**src/rtl/uart_cmd_pkg.sv**
```systemverilog
// Shared types and constants for the UART command sequencer: frame FSM states,
// command opcodes and the default frame start marker.
package uart_cmd_pkg;

    typedef enum logic [2:0] {
        HUNT,
        CMD,
        ARG,
        CHK,
        EXEC
    } state_t;

    localparam logic [7:0] SYNC_DEFAULT = 8'h55;

    localparam logic [7:0] CMD_SET = 8'h01;
    localparam logic [7:0] CMD_XOR = 8'h02;
    localparam logic [7:0] CMD_CLR = 8'h03;
    localparam logic [7:0] CMD_AND = 8'h04;

    // States in which the frame FSM wants another byte from the FIFO.
    function automatic logic is_fetch_state(state_t s);
        return (s == HUNT) || (s == CMD) || (s == ARG) || (s == CHK);
    endfunction

endpackage

```
**src/rtl/fifo_pop_pacer.sv**
```systemverilog
// Paces FIFO pops to at most one byte every two cycles so the FIFO head can
// refresh. Optional UART_CMD_STEP_EN restricts pops to cycles with i_step high.
module fifo_pop_pacer (
    input  logic       clk,
    input  logic       rst,
    input  logic       fetch_en,
    input  logic       i_empty_n,
    input  logic [7:0] i_data,
`ifdef UART_CMD_STEP_EN
    input  logic       i_step,
`endif
    output logic       o_rd,
    output logic       byte_valid,
    output logic [7:0] byte_data
);

    logic bubble;
    logic step_ok;

`ifdef UART_CMD_STEP_EN
    // A step with nothing to pop is simply dropped.
    assign step_ok = i_step;
`else
    assign step_ok = 1'b1;
`endif

    assign o_rd       = !rst && fetch_en && i_empty_n && !bubble && step_ok;
    assign byte_valid = o_rd;
    assign byte_data  = i_data;

    always_ff @(posedge clk) begin
        if (rst) begin
            bubble <= 1'b0;
        end else begin
            bubble <= o_rd;
        end
    end

endmodule

```
**src/rtl/uart_cmd_sequencer.sv**
```systemverilog
// Drains the UART RX FIFO, frames SYNC/CMD/ARG/CHK commands and applies them to
// the LED register. Optional UART_CMD_STEP_EN: manual stepping, no timeout.
module uart_cmd_sequencer
    import uart_cmd_pkg::*;
#(
    parameter logic [7:0]  SYNC_BYTE      = SYNC_DEFAULT,
    parameter logic [23:0] TIMEOUT_CYCLES = 24'd1_200_000,
    parameter logic [7:0]  LED_INIT       = 8'h00
) (
    input  logic       i_clk,
    input  logic       i_rst,
    input  logic       i_empty_n,
    input  logic [7:0] i_data,
`ifdef UART_CMD_STEP_EN
    input  logic       i_step,
`endif
    output logic       o_rd,
    output logic [7:0] o_leds,
    output logic       o_frame_ok,
    output logic       o_frame_err,
    output logic       o_busy
);

    state_t     state, state_nxt;
    logic       byte_valid;
    logic [7:0] byte_data;
    logic [7:0] cmd_q, arg_q, xor_acc;
    logic       chk_ok;
    logic [7:0] leds_nxt;
    logic       ok_nxt, err_nxt;
    logic       tmo_fire;

    fifo_pop_pacer u_pacer (
        .clk        (i_clk),
        .rst        (i_rst),
        .fetch_en   (is_fetch_state(state)),
        .i_empty_n  (i_empty_n),
        .i_data     (i_data),
`ifdef UART_CMD_STEP_EN
        .i_step     (i_step),
`endif
        .o_rd       (o_rd),
        .byte_valid (byte_valid),
        .byte_data  (byte_data)
    );

`ifdef UART_CMD_STEP_EN
    assign tmo_fire = 1'b0;
`else
    localparam int          TW       = $clog2(TIMEOUT_CYCLES);
    localparam logic [TW-1:0] TMO_LAST = TW'(TIMEOUT_CYCLES - 24'd1);

    logic [TW-1:0] tmo_cnt;
    logic          tmo_counting;

    // Only a stalled partial frame ages; HUNT may wait forever.
    assign tmo_counting = ((state == CMD) || (state == ARG) || (state == CHK)) && !i_empty_n;
    assign tmo_fire     = tmo_counting && (tmo_cnt == TMO_LAST);

    always_ff @(posedge i_clk) begin
        if (i_rst) begin
            tmo_cnt <= '0;
        end else if (byte_valid || state_nxt == HUNT) begin
            tmo_cnt <= '0;
        end else if (tmo_counting) begin
            tmo_cnt <= tmo_cnt + 1'b1;
        end
    end
`endif

    always_ff @(posedge i_clk) begin
        if (i_rst) begin
            state <= HUNT;
        end else begin
            state <= state_nxt;
        end
    end

    always_comb begin
        state_nxt = state;
        leds_nxt  = o_leds;
        ok_nxt    = 1'b0;
        err_nxt   = 1'b0;
        case (state)
            HUNT: begin
                if (byte_valid && byte_data == SYNC_BYTE) state_nxt = CMD;
            end
            CMD, ARG, CHK: begin
                if (byte_valid) begin
                    state_nxt = (state == CMD) ? ARG : (state == ARG) ? CHK : EXEC;
                end else if (tmo_fire) begin
                    state_nxt = HUNT;
                    err_nxt   = 1'b1;
                end
            end
            EXEC: begin
                state_nxt = HUNT;
                if (!chk_ok) begin
                    err_nxt = 1'b1;
                end else begin
                    ok_nxt = 1'b1;
                    case (cmd_q)
                        CMD_SET: leds_nxt = arg_q;
                        CMD_XOR: leds_nxt = o_leds ^ arg_q;
                        CMD_CLR: leds_nxt = LED_INIT;
                        CMD_AND: leds_nxt = o_leds & arg_q;
                        default: begin
                            ok_nxt  = 1'b0;
                            err_nxt = 1'b1;
                        end
                    endcase
                end
            end
            default: state_nxt = HUNT;
        endcase
    end

    // Frame datapath: SYNC seeds the running XOR, CHK is compared against it.
    always_ff @(posedge i_clk) begin
        if (i_rst) begin
            cmd_q       <= '0;
            arg_q       <= '0;
            xor_acc     <= '0;
            chk_ok      <= 1'b0;
            o_leds      <= LED_INIT;
            o_frame_ok  <= 1'b0;
            o_frame_err <= 1'b0;
        end else begin
            o_leds      <= leds_nxt;
            o_frame_ok  <= ok_nxt;
            o_frame_err <= err_nxt;
            if (byte_valid) begin
                case (state)
                    HUNT: xor_acc <= SYNC_BYTE;
                    CMD: begin
                        cmd_q   <= byte_data;
                        xor_acc <= xor_acc ^ byte_data;
                    end
                    ARG: begin
                        arg_q   <= byte_data;
                        xor_acc <= xor_acc ^ byte_data;
                    end
                    CHK: chk_ok <= (xor_acc == byte_data);
                    default: ;
                endcase
            end
        end
    end

    assign o_busy = (state != HUNT);

endmodule

```
**config.mk**
```make
export PLATFORM = ihp-sg13g2
export DESIGN_NAME = uart_cmd_sequencer
export DESIGN_NICKNAME = d
export VERILOG_FILES = /design/src/rtl/uart_cmd_pkg.sv /design/src/rtl/fifo_pop_pacer.sv /design/src/rtl/uart_cmd_sequencer.sv
export SDC_FILE = /design/constraint.sdc
export NUM_CORES = 1
export LEC_CHECK = 0
export BUFFER_PORTS_ARGS = -buffer_cell sg13g2_buf_2
export CAP_MARGIN = 20
export CORE_UTILIZATION = 30
export DETAILED_ROUTE_END_ITERATION = 8
export GPL_TIMING_DRIVEN = 0
export SLEW_MARGIN = 10
export SYNTH_ARGS = -nofsm -noshare
export SYNTH_HDL_FRONTEND = slang
export SYNTH_SLANG_ARGS = --single-unit
```
**constraint.sdc**
```tcl
create_clock -name i_clk -period 3.42 [get_ports i_clk]
set_input_delay 0.171 -clock i_clk [delete_from_list [all_inputs] [get_ports i_clk]]
set_output_delay 0.171 -clock i_clk [all_outputs]
set_load 0.01 [all_outputs]
```
Word level (Yosys, flattened, before mapping)
Index checks and enable logic that the tools add are counted.

Input port bits: 11. Bits in registers: 60. Logic and storage cells: 71. Output and inout port bits: 12.

Muxes and demuxes: 14. Add/subtract/negate cells: 1. Reductions and logical operators: 30. Equality and inequality tests: 11. Bitwise operators: 5.

Operator list (number): case mux 8 bit (4 select lines) (1); adder 21 x 1 -> 21 bit, second input constant (1); == test 21 bit, second input constant (1); == test 8 x 2 -> 1 bit, second input constant (2); case mux 8 bit (2 select lines) (1); XOR 8 bit (2); two-way mux 3 bit (5); bitwise AND 8 bit (1); == test 8 x 1 -> 1 bit, second input constant (1); == test 8 x 3 -> 1 bit, second input constant (1); == test 8 x 7 -> 1 bit, second input constant (1); == test 8 bit (1); AND reduction 2 bit (4); == test 3 x 2 -> 1 bit, second input constant (2); logical AND 1 bit (6); logical NOT 3 bit (2); logical OR 1 bit (6); case mux 3 bit (2 select lines) (1); OR reduction 3 bit (2); two-way mux 1 bit (5); nonzero test 4 bit (1); OR reduction 2 bit (2); OR reduction 4 bit (1); == test 3 x 1 -> 1 bit, second input constant (1); other kinds (7) (10).

Logic depth before layout (Yosys ltp)
Gate-level depths: netlist of the first run.

Word-level depth: 13. Depth in mapped cells: 8. Mapped depth without buffers: 6.

Cells and area by module
From an unflattened synthesis of the first run, not the netlist that was laid out.

Cell total of the unflattened synthesis: 367. Area total of the unflattened synthesis: 5812.8 µm².

Modules (own cells, without submodules): uart_cmd_sequencer (instances 1, area an instance 5629.6 µm², cells an instance 352, seq. area each 2890.3 µm²); fifo_pop_pacer (instances 1, area an instance 183.3 µm², cells an instance 15, seq. area each 49.0 µm²).

Worst setup path before layout of the first run
No wires, ideal clock.

Kind: reg2reg. From: register cmd_q[3]. To: register o_leds[0]. Library setup time: 0.117 ns. Data arrival time: 1.080 ns. Required time: 3.303 ns. Setup slack: 2.223 ns. Stages on the path, launching flop included: 6. Period minus slack after synthesis: 1.197 ns. Path buffers: 0. Cells stage by stage: dfrbpq_1 -> nor4_2 -> nand4_1 -> nor4_2 -> mux2_1 -> a21o_1.

Cells in the longest elaborated chain, start to end: 3. Elaborated cells on any way between the ends: 7. Classes of those cells: eq/ne: 4; mux: 1; reduce/logical: 2.

Ends and longest elaborated chain: start: declaration (line uart_cmd_sequencer.sv:27) `logic [7:0] cmd_q, arg_q, xor_acc;`; start signal: assignment (line uart_cmd_sequencer.sv:136) `cmd_q <= byte_data;`; == test 8 x 3 -> 1 bit, or another cell as far along (line uart_cmd_sequencer.sv:102) `case (cmd_q)`; nonzero test 4 bit (no line); AND reduction 3 bit (no line); end signal: assignment (line uart_cmd_sequencer.sv:129) `o_leds <= leds_nxt;`; end: declaration (line uart_cmd_sequencer.sv:18) `output logic [7:0] o_leds,`.

Several ways; a longest one is shown, not always the timed one. A chain may end at the register's enable or synchronous reset.

Final worst setup path of the first run
From: register state[0]. To: register tmo_cnt[20].

Cells in the longest elaborated chain, start to end: 13. Elaborated cells on any way between the ends: 25. Classes of those cells: eq/ne: 3; mux: 6; reduce/logical: 16.

Ends and longest elaborated chain: start: declaration (line uart_cmd_sequencer.sv:24) `state_t state, state_nxt;`; start signal: assignment (line uart_cmd_sequencer.sv:75) `state <= state_nxt;`; == test 3 x 1 -> 1 bit or logical NOT 3 bit (tied branches); logical OR 1 bit (3 in series) (line uart_cmd_pkg.sv:22) `return (s == HUNT) || (s == CMD) || (s == ARG) || (s == CHK);`; logical AND 1 bit (3 in series) (line fifo_pop_pacer.sv:27) `assign o_rd = !rst && fetch_en && i_empty_n && !bubble && step_ok;`; logical AND 1 bit (line uart_cmd_sequencer.sv:86) `if (byte_valid && byte_data == SYNC_BYTE) state_nxt = CMD;`; two-way mux 3 bit (line uart_cmd_sequencer.sv:86); case mux 3 bit (2 select lines) (line uart_cmd_sequencer.sv:84) `case (state)`; logical NOT 3 bit (line uart_cmd_sequencer.sv:63) `end else if (byte_valid || state_nxt == HUNT) begin`; logical OR 1 bit (line uart_cmd_sequencer.sv:63); OR reduction 2 bit (no line); end signal: assignment (line uart_cmd_sequencer.sv:66) `tmo_cnt <= tmo_cnt + 1'b1;`; end: declaration (line uart_cmd_sequencer.sv:53) `logic [TW-1:0] tmo_cnt;`.

Several ways; a longest one is shown, not always the timed one.

==> results of run 1 <==
-- flip-flops by register name, indices dropped and copies added, names as in the netlist --
register,flops
xor_acc,8
chk_ok,1
o_leds,8
arg_q,8
state,3
cmd_q,8
o_frame_ok,1
tmo_cnt,21
u_pacer.bubble,1
o_frame_err,1
-- metrics by stage --
stage	instances	utilization (%)
detailed placement	440	34.8
finish	461	38.9
CTS	461	38.9
global placement	427	34.3
floorplan	405	-
global route	461	38.9
-- placed cells by master, fill, tap and decap left out, types with 16 or more instances in the layout --
| cell | netlist | layout |
|---|---|---|
| a21oi_1 | 22 | 22 |
| buf_1 | 9 | 22 |
| buf_16 | 0 | 16 |
| buf_2 | 1 | 23 |
| dfrbpq_1 | 60 | 60 |
| inv_1 | 25 | 29 |
| mux2_1 | 16 | 16 |
| nand2_1 | 24 | 24 |
| nor2_1 | 30 | 30 |
| tiehi | 1 | 60 |
| xnor2_1 | 16 | 16 |
-- worst max-delay path, stage by stage, from the launching register on --
cell	delay [ns]
dfrbpq_1	0.17
buf_4	0.08
buf_1	0.18
o21ai_1	0.15
nor3_2	0.18
nand3_1	0.12
buf_2	0.10
buf_1	0.14
o21ai_1	0.14
buf_1	0.14
buf_1	0.18
nor2_1	0.07
-- layer usage --
| metal | GRT usage [%] | share of wire [%] | vias to the layer above |
|---|---|---|---|
| Metal5 | 0 | 0 | - |
| Metal4 | 0 | 0.91 | 0 |
| Metal3 | 7.46 | 41 | 27 |
| Metal1 | - | - | 1410 |
| Metal2 | 12.9 | 58 | 1160 |
-- worst paths after layout --
kind         cells after the start          end
max                             11  tmo_cnt[20]
min                              3     cmd_q[1]
max reg2reg                     11  tmo_cnt[20]
min reg2reg                      2     cmd_q[7]
-- layout make-up --
cell class | count | area share (%)
sequential | 60 | 39.9
timing repair buffer | 35 | 3.99
clock buffer | 17 | 10.2
buffer | 14 | 2.17
clock inverter | 4 | 0.296
tie | 60 | 5.91
inverter | 25 | 1.85
multi-input combinational | 246 | 35.7
-- cells by family after synthesis --
logic type / Yosys count / synth area share [%]
AO/OA/AOI/OAI: 55 / 9.70
AND/OR/NAND/NOR: 149 / 23.7
multiplexers: 16 / 4.95
flip-flops: 60 / 50.1
other: 1 / 0.124
XOR/XNOR: 26 / 6.43
buffers and inverters: 39 / 5.04
-- report_power, final --
part           switching, W  internal, W
registers        0.00000182     0.000955
logic             0.0000287    0.0000134
clock network      0.000265     0.000702
total              0.000296      0.00167
==> impl_metrics.env, run 1 <==
export IMPL_cts_tree="done"
export IMPL_totalWireLength_um=10600
export IMPL_yosysWarnings=1
export IMPL_drtAntennaViolNets=0
export IMPL_slew_headroom_pct=83.5
export IMPL_synth_top_area_share_pct=50.1
export IMPL_grt_start_max_net_pins=17
export IMPL_seq_area_um2=2940
export IMPL_worst_hold_slack_ns=0.114
export IMPL_drt_iter0_drc=143
export IMPL_finalCritPeriodShare_pct=52.3
export IMPL_clkTransAtPathRegs_ns=0.03
export IMPL_hp_start="i_data[1]"
export IMPL_power_density_nw_per_um2=267
export IMPL_insertion_delay_ns=0.30
export IMPL_yosysMostFrequentCell="dfrbpq_1"
export IMPL_power_w=0.00197
export IMPL_num_tap_cells=0
export IMPL_wl_metal2_um=6190
export IMPL_critPathArrivalTime_ns=1.95
export IMPL_core_um2=18900
export IMPL_pre_cts_ws_ns=1.65
export IMPL_num_rows=36
export IMPL_fp_dieArea_um2=30600
export IMPL_layout_drive_gt1_share_pct=11.1
export IMPL_netlist_instances=346
export IMPL_post_dp_hpwl_um=7790
export IMPL_period_needed_ns=1.79
export IMPL_grt_ovfl_total=0
export IMPL_antennaDiodeCount=0
export IMPL_metal4_length_um=97
export IMPL_h_tree_depth=4
export IMPL_cts_buffer_depth=2
export IMPL_drt_vias_per_instance=5.63
export IMPL_end_kind="flop"
export IMPL_fin_area_um2=7360
export IMPL_synth_distinct_cells=35
export IMPL_antenna_found_initial=0
export IMPL_cts_root_buf="buf_8"
export IMPL_rsz0062_at_grt="no"
export IMPL_required_ns=3.58
export IMPL_p_leak_nw=757
export IMPL_synth_seq_cells=60
export IMPL_hold_violations=0
export IMPL_startpoint_type="flop"
export IMPL_multi_input_area_um2=2630
export IMPL_vias=2597
export IMPL_place_congestion=0.492
export IMPL_die_h_um=175
export IMPL_dr_wl_metal3_um=4340
export IMPL_hold_path_class="in -> reg"
export IMPL_drc_errors=0
export IMPL_postCtsHoldBufs=0
export IMPL_syn_cell_area_um2=5870
export IMPL_slew_violations=0
export IMPL_clock_sinks=60
export IMPL_dpl_cell_area_um2=6590
export IMPL_setup_tns_final_ns=0
export IMPL_nets=470
export IMPL_grtUsageTotal_pct=4.93
export IMPL_worst_slew_pin_slew_ns=0.414
export IMPL_synth_flop_cell="dfrbpq_1"
export IMPL_grt_first_pass_wirelength_um=16900
export IMPL_max_cap_violations=0
export IMPL_rrSetupSlack_ns=1.63
export IMPL_ctsResizeCount=0
export IMPL_fmax_ghz=0.559
export IMPL_outcome="finished with violations"
export IMPL_finClkSkew_ns=0.0138
export IMPL_wire_per_inst_um=23.0
export IMPL_setup_slack_ns=1.63
export IMPL_worstReg2RegStart="state[0]"
export IMPL_drv_fanout=1
export IMPL_synth_area_leaders="dfrbpq_1, mux2_1, xnor2_1"
export IMPL_start_util_pct=31.0
export IMPL_fill_cells=1199
export IMPL_pin_count=23
export IMPL_cp_max_fo=8
export IMPL_ys_top_cells_by_count="dfrbpq_1, nor2_1, inv_1"
export IMPL_failed_checks="max-fanout violations"
export IMPL_area_growth_synth_to_final_pct=25.4
export IMPL_cts_setup_buffers=0
export IMPL_path_class="reg -> reg"
export IMPL_ir_drop_v=0.00153
export IMPL_portBuffers=22
export IMPL_avgSynthCellArea_um2=17.0
export IMPL_firstDrtPassIters=4
export IMPL_die_w_um=175
export IMPL_setup_viol=0
export IMPL_cts_buffers=17
export IMPL_crit_start="state[0]"
export IMPL_yosysSeqAreaShare_pct=50.1
export IMPL_grt_pass1_vias=2694
export IMPL_yosys_area_top_type="dfrbpq_1"
Power figures use the tool's default switching activity.
==> inputs of run 2 (changes only) <==
==> constraint.sdc (replaced) <==
create_clock -name i_clk -period 1.6 [get_ports i_clk]
set_input_delay 0.08 -clock i_clk [delete_from_list [all_inputs] [get_ports i_clk]]
set_output_delay 0.08 -clock i_clk [all_outputs]
set_load 0.01 [all_outputs]
==> impl_metrics.env, run 2 (synthesis gave the netlist of run 1 again) <==
export IMPL_outcome="finished with violations"
export IMPL_failed_checks="max-fanout violations"
export IMPL_rsz0062_at_grt="no"
export IMPL_die_h_um=175
export IMPL_hp_start="i_data[2]"
export IMPL_crit_start="state[0]"
export IMPL_p_sw_share_pct=15.0
export IMPL_pre_cts_ws_ns=-0.174
export IMPL_dpl_cell_area_um2=6590
export IMPL_layout_drive_gt1_share_pct=12.4
export IMPL_drv_fanout=1
export IMPL_antennaDiodeCount=0
export IMPL_fmax_ghz=0.696
export IMPL_seq_area_um2=2940
export IMPL_setup_slack_ns=0.163
export IMPL_cp_max_fo=8
export IMPL_slew_violations=0
export IMPL_setup_viol=0
export IMPL_rrSetupSlack_ns=0.16
export IMPL_area_growth_synth_to_final_pct=26.9
export IMPL_postCtsHoldBufs=0
export IMPL_period_needed_ns=1.44
export IMPL_totalWireLength_um=10700
export IMPL_cp_cell_sequence="buf_4 -> buf_4 -> o21ai_1 -> nor3_2 -> nand3_1 -> buf_2 -> buf_2 -> o21ai_1 -> buf_2 -> buf_4 -> nor2_1"
export IMPL_hold_path_class="in -> reg"
export IMPL_required_ns=1.77
export IMPL_nets=476
export IMPL_drtAntennaViolNets=0
export IMPL_max_cap_violations=0
export IMPL_path_buf_inv=6
export IMPL_hold_violations=0
export IMPL_num_rows=36
export IMPL_cts_buffer_depth=2
export IMPL_drt_iter0_drc=139
export IMPL_grt_ovfl_total=0
export IMPL_r2r_end="tmo_cnt[1]"
export IMPL_dp_cells=440
export IMPL_drc_errors=0
export IMPL_cp_slowest_cell="dfrbpq_1"
export IMPL_cp_top_family="buffers and inverters"
export IMPL_wire_per_inst_um=22.9
export IMPL_startpoint_type="flop"
export IMPL_internal_power_w=0.00357
export IMPL_post_dp_hpwl_um=7790
export IMPL_insertion_delay_ns=0.30
export IMPL_finalCritPeriodShare_pct=89.8
export IMPL_num_tap_cells=0
export IMPL_ir_drop_v=0.00327
export IMPL_place_congestion=0.492
export IMPL_core_um2=18900
export IMPL_instances_no_fill=467
export IMPL_clkTransAtPathRegs_ns=0.03
export IMPL_cp_depth=11
export IMPL_start_util_pct=31.0
export IMPL_pin_count=23
export IMPL_crit_end="tmo_cnt[1]"
export IMPL_fp_dieArea_um2=30600
export IMPL_cpPeakStageDelay_ns=0.17
export IMPL_p_seq_share_pct=48.7
export IMPL_power_w=0.00420
export IMPL_end_kind="flop"
export IMPL_combPwrFrac_pct=2.1
export IMPL_p_leak_nw=754
export IMPL_path_class="reg -> reg"
export IMPL_vias=2656
export IMPL_reg2reg_depth=11
export IMPL_worst_hold_slack_ns=0.0227
export IMPL_fill_cells=1196
export IMPL_firstDrtPassIters=4
export IMPL_fin_area_um2=7450
export IMPL_power_density_nw_per_um2=564
export IMPL_h_tree_depth=4
export IMPL_grt_first_pass_wirelength_um=17000
export IMPL_antenna_found_initial=0
export IMPL_worstReg2RegStart="state[0]"
export IMPL_worst_slew_pin_slew_ns=0.388
export IMPL_grtUsageTotal_pct=4.94
export IMPL_cts_tree="done"
export IMPL_clock_power_share_pct=49.2
export IMPL_cts_buffers=17
export IMPL_grt_pass1_vias=2693
export IMPL_portBuffers=22
export IMPL_final_cell_mix="dfrbpq_1, tiehi, nor2_1"
export IMPL_critPathArrivalTime_ns=1.61
export IMPL_drt_vias_per_instance=5.69
export IMPL_clock_sinks=60
export IMPL_p_switching_w=0.000630
export IMPL_largest_reg_flops=21
export IMPL_multi_input_area_um2=2630
export IMPL_grt_start_max_net_pins=17
export IMPL_slew_headroom_pct=84.5
export IMPL_largest_register="tmo_cnt"
export IMPL_cts_root_buf="buf_8"
export IMPL_die_w_um=175
export IMPL_finClkSkew_ns=0.0137
[run 2: cell types whose count changed in the layout (fill, tap and decap cells not counted)]
cell / before / now
buf_2: 23 / 26
buf_4: 1 / 3
buf_8: 4 / 5
nand2_1: 24 / 23
nand2_2: 0 / 1
[run 2: through the flow]
stage | util (%) | setup TNS, ns
3_5_place_dp | 34.8 | -1.52
5_1_grt | 39.3 | 0
2_1_floorplan | - | 0
4_1_cts | 39.1 | 0
6_report | 39.3 | 0
3_3_place_gp | 34.3 | 0
[run 2: repair_timing]
item / in CTS / in global routing
cloned: 0 / 0
gates resized for setup: 2 / 5
setup buffers: 2 / 4
endpoints found under the setup margin: 16 / 21
pin swaps: 2 / 2
[run 2: worst min-delay path by stage]
stage / cells after the start / slack [ns] / endpoint
5_1_grt: 3 / 0.002 / cmd_q[5]
6_report: 3 / 0.02 / cmd_q[2]
2_1_floorplan: 2 / 0.19 / cmd_q[0]
4_1_cts: 3 / 0.01 / cmd_q[7]
3_5_place_dp: 2 / 0.29 / chk_ok
3_3_place_gp: 2 / 0.29 / chk_ok
[run 2: cell type report]
| type | count | share of cell area [%] |
|---|---|---|
| sequential | 60 | 39.5 |
| multi-input combinational | 246 | 35.3 |
| clock buffer | 17 | 10.1 |
| tie | 60 | 5.85 |
| timing repair buffer | 41 | 5.00 |
| buffer | 14 | 2.17 |
| inverter | 25 | 1.83 |
| clock inverter | 4 | 0.292 |
[run 2: power groups by stage]
stage               clock network, W  registers [W]  logic [W]
finish                       0.00207        0.00204  0.0000902
global route                 0.00218        0.00204   0.000101
CTS                          0.00211        0.00204  0.0000868
detailed placement                 0        0.00206  0.0000865
global placement                   0        0.00206  0.0000831
floorplan                          0        0.00206  0.0000509
[run 2: per-layer routing]
layer	vias to the layer above	routed length [um]	GRT usage, %
Metal4	0	127	0
Metal3	39	4330	7.47
Metal1	1422	-	-
Metal2	1195	6230	12.9
Metal5	-	0	0
[run 2: worst min-delay path, stage by stage]
cell	delay, ns
buf_2	0.10
nand2_1	0.05
a21oi_1	0.05
==> inputs of run 3 (changes only) <==
--- a/config.mk
+++ b/config.mk
@@ -7,9 +7,12 @@
 export LEC_CHECK = 0
 export BUFFER_PORTS_ARGS = -buffer_cell sg13g2_buf_2
 export CAP_MARGIN = 20
+export CELL_PAD_IN_SITES_DETAIL_PLACEMENT = 0
+export CELL_PAD_IN_SITES_GLOBAL_PLACEMENT = 1
 export CORE_UTILIZATION = 30
 export DETAILED_ROUTE_END_ITERATION = 8
 export GPL_TIMING_DRIVEN = 0
+export PLACE_DENSITY_LB_ADDON = 0.1
 export SLEW_MARGIN = 10
 export SYNTH_ARGS = -nofsm -noshare
 export SYNTH_HDL_FRONTEND = slang
==> impl_metrics.env, run 3 (synthesis gave the netlist of run 1 again) <==
export IMPL_outcome="finished with violations"
export IMPL_failed_checks="max-fanout violations"
export IMPL_critPathArrivalTime_ns=1.60
export IMPL_cts_buffers=17
export IMPL_largest_reg_flops=21
export IMPL_wl_metal2_um=5700
export IMPL_slew_violations=0
export IMPL_hold_violations=0
export IMPL_cp_max_fo=8
export IMPL_final_cell_mix="dfrbpq_1, tiehi, nor2_1"
export IMPL_start_util_pct=31.0
export IMPL_ir_drop_v=0.00559
export IMPL_largest_register="tmo_cnt"
export IMPL_setup_viol=0
export IMPL_grt_first_pass_wirelength_um=17600
export IMPL_drt_vias_per_instance=5.53
export IMPL_hold_depth=3
export IMPL_fmax_ghz=0.701
export IMPL_slew_headroom_pct=85.2
export IMPL_instances_no_fill=464
export IMPL_cts_buffer_depth=2
export IMPL_multi_input_area_um2=2630
export IMPL_h_tree_depth=4
export IMPL_path_class="reg -> reg"
export IMPL_worstReg2RegStart="state[1]"
export IMPL_hp_start="i_data[0]"
export IMPL_top_layer_used="Metal4"
export IMPL_num_rows=36
export IMPL_min_to="cmd_q[0]"
export IMPL_path_buf_inv=3
export IMPL_cp_top_family="simple AND/OR/NAND/NOR gates"
export IMPL_finalCritPeriodShare_pct=89.2
export IMPL_totalWireLength_um=10900
export IMPL_drt_iter0_drc=56
export IMPL_fp_dieArea_um2=30600
export IMPL_max_cap_violations=0
export IMPL_area_growth_synth_to_final_pct=26.5
export IMPL_insertion_delay_ns=0.29
export IMPL_drv_fanout=1
export IMPL_pre_cts_ws_ns=-0.230
export IMPL_dr_wl_metal3_um=5090
export IMPL_grt_ovfl_total=0
export IMPL_post_dp_hpwl_um=7990
export IMPL_antennaDiodeCount=0
export IMPL_die_h_um=175
export IMPL_hold_path_class="in -> reg"
export IMPL_pin_count=23
export IMPL_rrSetupSlack_ns=0.17
export IMPL_seq_area_um2=2940
export IMPL_nets=473
export IMPL_worst_slew_pin_slew_ns=0.372
export IMPL_end_kind="flop"
export IMPL_clock_sinks=60
export IMPL_p_leak_nw=751
export IMPL_cts_tree="done"
export IMPL_startpoint_type="flop"
export IMPL_grt_pass1_vias=2728
export IMPL_core_um2=18900
export IMPL_firstDrtPassIters=4
export IMPL_layout_drive_gt1_share_pct=12.5
export IMPL_num_tap_cells=0
export IMPL_drc_errors=0
export IMPL_reg2reg_depth=8
export IMPL_cp_cell_sequence="buf_8 -> buf_2 -> nor2_2 -> nand4_1 -> nor4_2 -> buf_8 -> mux2_1 -> a21o_1"
export IMPL_wire_per_inst_um=23.4
export IMPL_die_w_um=175
export IMPL_dp_cells=440
export IMPL_rsz0062_at_grt="no"
export IMPL_portBuffers=22
export IMPL_cts_root_buf="buf_8"
export IMPL_finClkSkew_ns=0.00584
export IMPL_metal4_length_um=79
export IMPL_cp_slowest_cell="nand4_1"
export IMPL_clkTransAtPathRegs_ns=0.03
export IMPL_required_ns=1.77
export IMPL_drtAntennaViolNets=0
export IMPL_cpMostUsedCell="buf_8"
export IMPL_antenna_found_initial=0
export IMPL_setup_slack_ns=0.173
export IMPL_r2r_end="o_leds[7]"
export IMPL_cpPeakStageDelay_ns=0.25
export IMPL_place_congestion=0.442
export IMPL_grt_start_max_net_pins=17
export IMPL_grtUsageTotal_pct=5.13
export IMPL_vias=2568
export IMPL_power_density_nw_per_um2=565
export IMPL_period_needed_ns=1.43
export IMPL_fill_cells=1219
## run 3: cell count changes in the layout (fill, tap and decap cells not counted)
cell	change
buf_1	-3
## run 3: how the worst max path moves through the flow
stage                             end  slack, ns  startpoint  depth (start not counted)
final                       o_leds[7]       0.17    state[1]                          8
after global routing         arg_q[5]       0.01    state[2]                          8
after CTS                 tmo_cnt[13]      0.009    state[1]                         11
after global placement      o_leds[6]       0.06    cmd_q[3]                          5
after detailed placement  tmo_cnt[13]      -0.23    state[1]                         11
after floorplan             o_leds[0]       0.40    cmd_q[3]                          5
## run 3: per-layer routing
metal   track usage, %  vias up
Metal1               -     1411
Metal2            11.9     1134
Metal3            8.89       23
Metal4               0        0
Metal5               0        -
## run 3: cell type report
| cell class | count | area share [%] |
|---|---|---|
| Multi-Input combinational cell | 246 | 35.4 |
| Clock buffer | 17 | 10.1 |
| Timing Repair Buffer | 38 | 4.72 |
| Buffer | 14 | 2.17 |
| Tie cell | 60 | 5.87 |
| Sequential cell | 60 | 39.6 |
| Clock inverter | 4 | 0.293 |
| Inverter | 25 | 1.83 |
## run 3: timing repair
action,in CTS,in global routing
pin swaps,2,2
endpoints found under the setup margin,18,15
hold buffers,0,0
setup buffers,2,1
resized for setup,4,4
## run 3: metrics by stage
stage	area, um2	hold WS [ns]	power (W)	setup TNS, ns	util, %
after global placement	6500	0.288	0.00215	0	34.3
after CTS	7400	0.0130	0.00425	0	39.1
final	7420	0.0257	0.00420	0	39.2
after global routing	7420	0.0349	0.00432	0	39.2
after floorplan	6300	0.186	0.00211	0	-
after detailed placement	6590	0.292	0.00215	-2.28	34.8
## run 3: worst reg2reg max path: stages, from the launching register on
cell and delay, ns:
dfrbpq_1 0.18, buf_8 0.08, buf_2 0.12, nor2_2 0.14
nand4_1 0.25, nor4_2 0.22, buf_8 0.13, mux2_1 0.10
a21o_1 0.10
## run 3: power by group
group          total [W]  switching (W)  internal (W)
sequential       0.00204     0.00000375       0.00204
combinational  0.0000892      0.0000604     0.0000287
clock            0.00206       0.000564       0.00150
